<file path="src/rtl/msg_request_scheduler.sv">
// Request scheduler for the create-message engine.
// Session-message requests (logon, heartbeat, resendReq, logout) are queued in
// arrival order. One request at a time is handed to the engine. The next request
// is held back until the engine reports done, or until the watchdog gives up.
module msg_request_scheduler #(
  parameter int NUM_HOST = 10,
  parameter int DEPTH    = 4,
  parameter int TIMEOUT  = 255
) (
  input  logic                          clk,
  input  logic                          rst,
  input  logic                          req_valid_i,
  input  logic [3:0]                    req_type_i,
  input  logic [NUM_HOST-1:0]           req_host_i,
  input  logic                          flush_i,
  input  logic                          clr_overflow_i,
  input  logic                          cm_busy_i,
  input  logic                          cm_done_i,
  output logic                          initiate_msg_o,
  output logic [3:0]                    create_message_o,
  output logic [NUM_HOST-1:0]           host_o,
  output logic                          busy_o,
  output logic [$clog2(DEPTH):0]        count_o,
  output logic                          overflow_o,
  output logic                          timeout_err_o
);

  localparam int PTR_W = $clog2(DEPTH);
  localparam int CNT_W = PTR_W + 1;
  localparam int WD_W  = $clog2(TIMEOUT + 1);

  localparam logic [CNT_W-1:0] FULL_CNT = CNT_W'(DEPTH);
  localparam logic [WD_W-1:0]  WD_LAST  = WD_W'(TIMEOUT - 1);

  typedef enum logic [0:0] {
    IDLE,
    WAIT_DONE
  } state_t;

  state_t              state, state_d;
  logic [WD_W-1:0]     wd_cnt, wd_cnt_d;
  logic                initiate_d;
  logic                timeout_d;
  logic                pop;
  logic                push;
  logic                type_ok;
  logic                full;
  logic                drop;

  logic [3:0]          type_mem [DEPTH];
  logic [NUM_HOST-1:0] host_mem [DEPTH];
  logic [PTR_W-1:0]    wr_ptr;
  logic [PTR_W-1:0]    rd_ptr;
  logic [CNT_W-1:0]    count;

  // Only message types 1..4 are meaningful; anything else is dropped silently.
  assign type_ok = (req_type_i != 4'd0) && (req_type_i <= 4'd4);
  assign full    = (count == FULL_CNT);
  // A flush discards the same-edge request without counting it as an overflow.
  assign push    = req_valid_i && type_ok && !full && !flush_i;
  // Full is judged before any same-edge pop, so a request arriving while full is lost.
  assign drop    = req_valid_i && type_ok && full && !flush_i;

  assign busy_o  = (state != IDLE) || (count != '0);
  assign count_o = count;

  // Queue storage: data only, never reset.
  always_ff @(posedge clk) begin
    if (push) begin
      type_mem[wr_ptr] <= req_type_i;
      host_mem[wr_ptr] <= req_host_i;
    end
  end

  // Queue pointers and occupancy. Pointers wrap naturally because DEPTH is a power of 2.
  always_ff @(posedge clk or posedge rst) begin
    if (rst) begin
      wr_ptr <= '0;
      rd_ptr <= '0;
      count  <= '0;
    end else if (flush_i) begin
      wr_ptr <= '0;
      rd_ptr <= '0;
      count  <= '0;
    end else begin
      if (push) begin
        wr_ptr <= wr_ptr + PTR_W'(1);
      end
      if (pop) begin
        rd_ptr <= rd_ptr + PTR_W'(1);
      end
      case ({push, pop})
        2'b10:   count <= count + CNT_W'(1);
        2'b01:   count <= count - CNT_W'(1);
        default: count <= count;
      endcase
    end
  end

  // Sticky overflow flag; a new drop wins over a same-edge clear.
  always_ff @(posedge clk or posedge rst) begin
    if (rst) begin
      overflow_o <= 1'b0;
    end else if (drop) begin
      overflow_o <= 1'b1;
    end else if (clr_overflow_i) begin
      overflow_o <= 1'b0;
    end
  end

  // Issue/wait decision and watchdog for the in-flight message.
  always_comb begin
    state_d    = state;
    wd_cnt_d   = wd_cnt;
    pop        = 1'b0;
    initiate_d = 1'b0;
    timeout_d  = 1'b0;
    case (state)
      IDLE: begin
        if ((count != '0) && !cm_busy_i && !flush_i) begin
          pop        = 1'b1;
          initiate_d = 1'b1;
          wd_cnt_d   = '0;
          state_d    = WAIT_DONE;
        end
      end
      WAIT_DONE: begin
        if (cm_done_i) begin
          state_d = IDLE;
        end else if (wd_cnt == WD_LAST) begin
          // The engine never answered: abandon this message and move on.
          timeout_d = 1'b1;
          state_d   = IDLE;
        end else begin
          wd_cnt_d = wd_cnt + WD_W'(1);
        end
      end
      default: begin
        state_d = IDLE;
      end
    endcase
  end

  // State, watchdog and registered outputs; type/host hold until the next issue.
  always_ff @(posedge clk or posedge rst) begin
    if (rst) begin
      state            <= IDLE;
      wd_cnt           <= '0;
      initiate_msg_o   <= 1'b0;
      timeout_err_o    <= 1'b0;
      create_message_o <= '0;
      host_o           <= '0;
    end else begin
      state          <= state_d;
      wd_cnt         <= wd_cnt_d;
      initiate_msg_o <= initiate_d;
      timeout_err_o  <= timeout_d;
      if (pop) begin
        create_message_o <= type_mem[rd_ptr];
        host_o           <= host_mem[rd_ptr];
      end
    end
  end

endmodule

</file>
<file path="config.mk">
export PLATFORM = ihp-sg13g2
export DESIGN_NAME = msg_request_scheduler
export DESIGN_NICKNAME = d
export VERILOG_FILES = /design/src/rtl/msg_request_scheduler.sv
export SDC_FILE = /design/constraint.sdc
export NUM_CORES = 1
export LEC_CHECK = 0
export ABC_CLOCK_PERIOD_IN_PS = 1200
export BUFFER_PORTS_ARGS = -buffer_cell sg13g2_buf_2
export CAP_MARGIN = 20
export CORE_MARGIN = 20
export CORE_UTILIZATION = 35
export CTS_CLUSTER_SIZE = 4
export DETAILED_ROUTE_END_ITERATION = 10
export SLEW_MARGIN = 0
export SYNTH_ARGS = -nofsm -noshare
export SYNTH_HDL_FRONTEND = slang
export SYNTH_SLANG_ARGS = --single-unit
</file>
<file path="constraint.sdc">
create_clock -name clk -period 1.2 [get_ports clk]
set_clock_uncertainty 0.15 [all_clocks]
set_input_delay 0.06 -clock clk [delete_from_list [all_inputs] [get_ports clk]]
set_output_delay 0.06 -clock clk [all_outputs]
set_load 0.01 [all_outputs]
</file>
# Yosys cells after proc, flatten, opt, wreduce, memory -nomap -nowiden
# Memories as Yosys holds them, arrays and structs flattened. A register that Yosys moved wholly into a read port is not among the register bits.
# Index checks and enable logic that the tools add are counted.
[totals]
register_bits = 19
latchBits = 0
ramBits = 56
romBits = 0
in_bits = 21
output_inout_bits = 21
word_cells = 65
mem_count = 2
[op_classes]
addsub = 5
mul = 0
n_div = 0
order_cmp = 1
eq_ne = 7
shift = 0
n_mux = 22
bitwise_logic = 1
n_reduce_logical = 19
[memory_table]
columns = ["name", "depth", "width", "rd", "rd_clocked_by_memory_dff", "write_ports", "line_no", "text"]
rows = [
  ["host_mem", 4, 10, 1, 1, 1, "51", "logic [NUM_HOST-1:0] host_mem [DEPTH];"],
  ["type_mem", 4, 4, 1, 1, 1, "50", "logic [3:0] type_mem [DEPTH];"],
]
[op_table]
columns = ["cell", "n"]
rows = [
  ["$mux W8", 3],
  ["$pmux W8 S2", 1],
  ["$mux W1", 11],
  ["$add A8 B1 Y8 const B", 1],
  ["$eq A8 B8 Y1 const B", 1],
  ["$logic_and A1 B1 Y1", 8],
  ["$mux W2", 4],
  ["$ne A2 B2 Y1 const B", 3],
  ["$pmux W3 S2", 1],
  ["$reduce_bool A2 Y1", 3],
  ["$reduce_bool A3 Y1", 2],
  ["$add A2 B1 Y2 const B", 2],
  ["$le A4 B3 Y1 const B", 1],
  ["$reduce_bool A4 Y1", 1],
  ["$add A3 B1 Y3 const B", 1],
  ["$eq A3 B3 Y1 const B", 1],
  ["$logic_not A1 Y1", 3],
  ["$mux W3", 1],
  ["$reduce_and A3 Y1", 1],
  ["$sub A3 B1 Y3 const B", 1],
  ["$eq A2 B1 Y1 const B", 1],
  ["$eq A2 B2 Y1 const B", 1],
  ["$pmux W1 S2", 1],
  ["$logic_or A1 B1 Y1", 1],
  ["$not A1 Y1", 1],
]

# Logic depth before layout (Yosys ltp)
[logic_depth]
depth_word = 8
mapped_depth = 8
mapped_depth_nobuf = 6

# Worst setup path before layout
# OpenSTA, ideal clock, no wires.
[synth_path]
path_type = "register -> register"
from = "reg count[1], in the netlist count_o[1]"
to = "mem host_mem[2][4]"
setup_time_ns = 0.122
arrival_time_ns = 1.061
required_ns = 0.928
slack_ns = -0.132
stages_incl_launch_ff = 8
n_path_buf = 2
period_less_slack_ns = 1.332
path_cell_list = "dfrbpq_1 > buf_2 > nor2_1 > nand2_1 > nand2_2 > nor4_2 > buf_8 > mux2_1"
[synth_via]
elab_chain_cells = 6
[synth_lines]
columns = ["item", "line_no", "text"]
rows = [
  ["start: declaration", "54", "logic [CNT_W-1:0] count;"],
  ["start signal: assignment", "93", "2'b10: count <= count + CNT_W'(1);"],
  ["start signal: assignment", "94", "2'b01: count <= count - CNT_W'(1);"],
  ["start signal: assignment", "95", "default: count <= count;"],
  ["$eq A3 B3 Y1", "58", "assign full = (count == FULL_CNT);"],
  ["$logic_not A1 Y1", "60", "assign push = req_valid_i && type_ok && !full && !flush_i;"],
  ["$logic_and A1 B1 Y1 (2 in a row)", "60", ""],
  ["$mux W1", "69", "if (push) begin"],
  ["$mux W1 (implied by the code)", "71", "host_mem[wr_ptr] <= req_host_i;"],
  ["end: declaration", "51", ""],
]
# Every way passes these cells.

# Worst setup path after layout
[layout_path]
from = "reg wd_cnt[7]"
to = "reg wd_cnt[6]"
[layout_via]
elab_chain_cells = 3
[layout_lines]
columns = ["item", "line_no", "text"]
rows = [
  ["start: declaration", "41", "logic [WD_W-1:0] wd_cnt, wd_cnt_d;"],
  ["start signal: assignment", "155", "wd_cnt <= wd_cnt_d;"],
  ["$eq A8 B8 Y1", "130", "end else if (wd_cnt == WD_LAST) begin"],
  ["$ne A2 B2 Y1 (no source line)", "--", ""],
  ["$reduce_and A3 Y1 (no source line)", "--", ""],
]
# Every way passes these cells.
# A chain may end at the register's enable or synchronous reset.

==> impl_metrics.ini <==
[hold_path]
hold_path_class = in -> reg

[status]
status = finished with violations
violations = fanout limit

[die]
row_count = 37
die_h_microns = 185
initial_core_util_pct = 36.3
core_sq_um = 20100
die_area_sq_um = 34100
die_w_microns = 185
ios = 42
nWellTaps = 0

[global_routing]
grt_pass1_vias = 2913
track_usage_pct = 4.97
antenna_found_initial = 0
grt-ovfl-total = 0
grt_pass1_wl_microns = 18900
grt_max_degree = 17

[placement]
port_buffers = 41
place_ws_ns = -0.108
hpwl_microns = 9050
gp_congestion = 0.486

[final_layout]
drive_gt1_share_pct = 21.7
num-fill-cells = 1107
regArea_sq_um = 4370
areaGrowthSynthToFinish_pct = 32.7
multi_input_area_sq_um = 2770
antenna_cells = 0
nets = 499

[route]
wl_metal2_microns = 6500
via_per_inst = 5.59
wire_per_inst_microns = 25.6
route.metal3.wl_microns = 5730
drtIter0Drc = 93
drcViolationCount = 0
route.metal4.wl_microns = 135
ant_nets = 0
vias = 2701
drtPass1Iterations = 4
totalWireLength_microns = 12400

[sta]
hold_viol = 0
slew_viol_final = 0
drv_fanout = 1
clock.fmax_ghz = 0.834
worst_slack_ns = 0.000628
setup_viol = 0
rsz0062_at_grt = yes
fin_crit_sh_pct = 99.9
whs_ns = 0.0617
period_needed_ns = 1.20
worstMarginPinSlew_ns = 0.232
relSlewSlack_pct = 90.8

[job]
maxCapViolations = 0

[power_and_ir_drop]
power_w = 0.00853
power_density_nw_per_um2 = 878
p_leak_nw = 727
irDropWorstVdd_uv = 18100

[setup_path]
cp_max_fo = 3
startpoint_type = flop
crit_required_ns = 1.22
worstSetupEndpointType = flop
crit_type = reg -> reg
cp.arrival_ns = 1.22

[clock_network]
cts_sinks = 89
cts_max_path_buffers = 2
cts_max_level = 4
worstSkewPairLatency_ns = 0.29
path_clk_slew_ns = 0.03
cts_tree = done
cts_root_buf = buf_8
cts_made_buffers = 17

[synthesis]
syn_avg_cell_area_sq_um = 25.0
yosys.area.top_type = dfrbpq_1
netlist_top_cells_area = dfrbpq_1, mux2_1, mux4_1, mux2_2, o21ai_1
yosysSeqAreaShare_pct = 59.6
yosys_warnings = 1
synth.distinct_cells = 34
synth_top_area_share_pct = 59.6
synth_cells = 293
syn_area_sq_um = 7320
synth_seq_cells = 89
[cells in the final DEF, fill, tap and decap left out, types with 4 or more instances in the layout]
| cell type | count |
|---|---|
| a21o_1 | 4 |
| a21oi_1 | 7 |
| and2_1 | 4 |
| buf_1 | 45 |
| buf_16 | 16 |
| buf_2 | 47 |
| buf_4 | 8 |
| buf_8 | 7 |
| dfrbpq_1 | 85 |
| dfrbpq_2 | 4 |
| dlygate4sd3_1 | 19 |
| inv_1 | 17 |
| mux2_1 | 61 |
| mux2_2 | 7 |
| mux4_1 | 14 |
| nand2_1 | 10 |
| nand2b_1 | 5 |
| nand3_1 | 7 |
| nor2_1 | 7 |
| nor2b_1 | 4 |
| nor3_1 | 5 |
| o21ai_1 | 11 |
| tiehi | 56 |
[cells in the mapped netlist]
library cell / instances
or3_1: 2
nand2b_1: 5
inv_1: 11
buf_2: 3
a22oi_1: 1
nor3_1: 7
mux4_1: 14
nor4_2: 1
or2_1: 3
nor2_1: 9
a21oi_1: 10
nor4_1: 1
nand2_2: 1
mux2_1: 61
xnor2_1: 3
or3_2: 1
nand3_1: 7
or4_2: 1
mux2_2: 7
a21o_1: 4
xor2_1: 3
nor3_2: 1
and3_2: 1
o21ai_1: 11
buf_8: 3
nor2b_1: 4
tiehi: 1
buf_4: 2
nand4_1: 3
and2_1: 4
nand2_1: 12
or4_1: 1
buf_1: 6
dfrbpq_1: 89
[layer usage]
metal / share of wire, % / GRT usage, %
Metal5: 0 / 0
Metal4: 1.1 / 0.0533
Metal3: 46 / 8.52
Metal2: 53 / 11.6
[state kept, by name, summed over array words and instances, names as in the netlist]
register / flops
count_o: 3
create_message_o: 4
host_mem: 40
host_o: 10
initiate_msg_o: 1
overflow_o: 1
rd_ptr: 2
state: 1
timeout_err_o: 1
type_mem: 16
wd_cnt: 8
wr_ptr: 2
[metrics by stage]
stage	instances	util (%)	instance area [sq um]	TNS [ns]
after global placement	433	42.0	8460	-2.71
after detailed placement	433	42.0	8460	-3.55
after floorplan	348	-	7770	-0.751
after CTS	477	47.6	9590	-0.00242
final	483	48.2	9710	0
after global routing	483	48.2	9710	-0.637
[layout make-up]
cell class / count / share of cell area, %
timing repair buffer: 125 / 13.6
multi-input combinational: 178 / 28.5
inverter: 11 / 0.673
clock inverter: 7 / 0.392
tie: 56 / 4.18
sequential: 89 / 45.0
clock buffer: 17 / 7.72
[what timing repair did]
action	CTS	global route
resized for setup	4	15
endpoints found under the hold margin	66	0
setup endpoints to repair	14	39
hold buffers	19	0
setup buffers	1	6
pin swaps	2	8
[worst max-delay path, stage by stage (launching register included)]
cell and delay, ns:
dfrbpq_1 0.18, nand4_1 0.14, or4_1 0.22, buf_1 0.10, nand2_2 0.05, buf_2 0.09
nor3_1 0.04, a21o_1 0.11
[cell families (layout without fill, tap and decap cells)]
logic type             Yosys count  count (layout)  synth area share, %
AO/OA/AOI/OAI                   26              26                 3.45
XOR/XNOR                         6               6                 1.19
buffers and inverters           25             160                 3.15
flip-flops                      89              89                 59.6
multiplexers                    82              82                 24.3
other                            1              56               0.0992
AND/OR/NAND/NOR                 64              64                 8.21
[final timing paths]
kind | endpoint | slack (ns) | depth (start not counted) | start
setup / recovery | wd_cnt[6]$_DFFE_PP0P_ | 0.0006 | 7 | wd_cnt[7]$_DFFE_PP0P_
hold / removal | type_mem[0][3]$_DFFE_PP_ | 0.06 | 4 | flush_i
setup reg to reg | wd_cnt[6]$_DFFE_PP0P_ | 0.0006 | 7 | wd_cnt[7]$_DFFE_PP0P_
hold reg to reg | type_mem[0][3]$_DFFE_PP_ | 0.12 | 1 | type_mem[0][3]$_DFFE_PP_
max in group asynchronous | host_o[0]$_DFFE_PP0P_ | 0.23 | 4 | rst
min in group asynchronous | wd_cnt[1]$_DFFE_PP0P_ | 0.37 | 3 | rst
[power breakdown]
part           switching [W]  internal (W)  total (W)
registers           0.000155       0.00461    0.00477
clock network       0.000913       0.00201    0.00292
logic               0.000330      0.000509   0.000839
total                0.00140       0.00713    0.00853
Note: power is estimated with default switching activity, not from simulation.
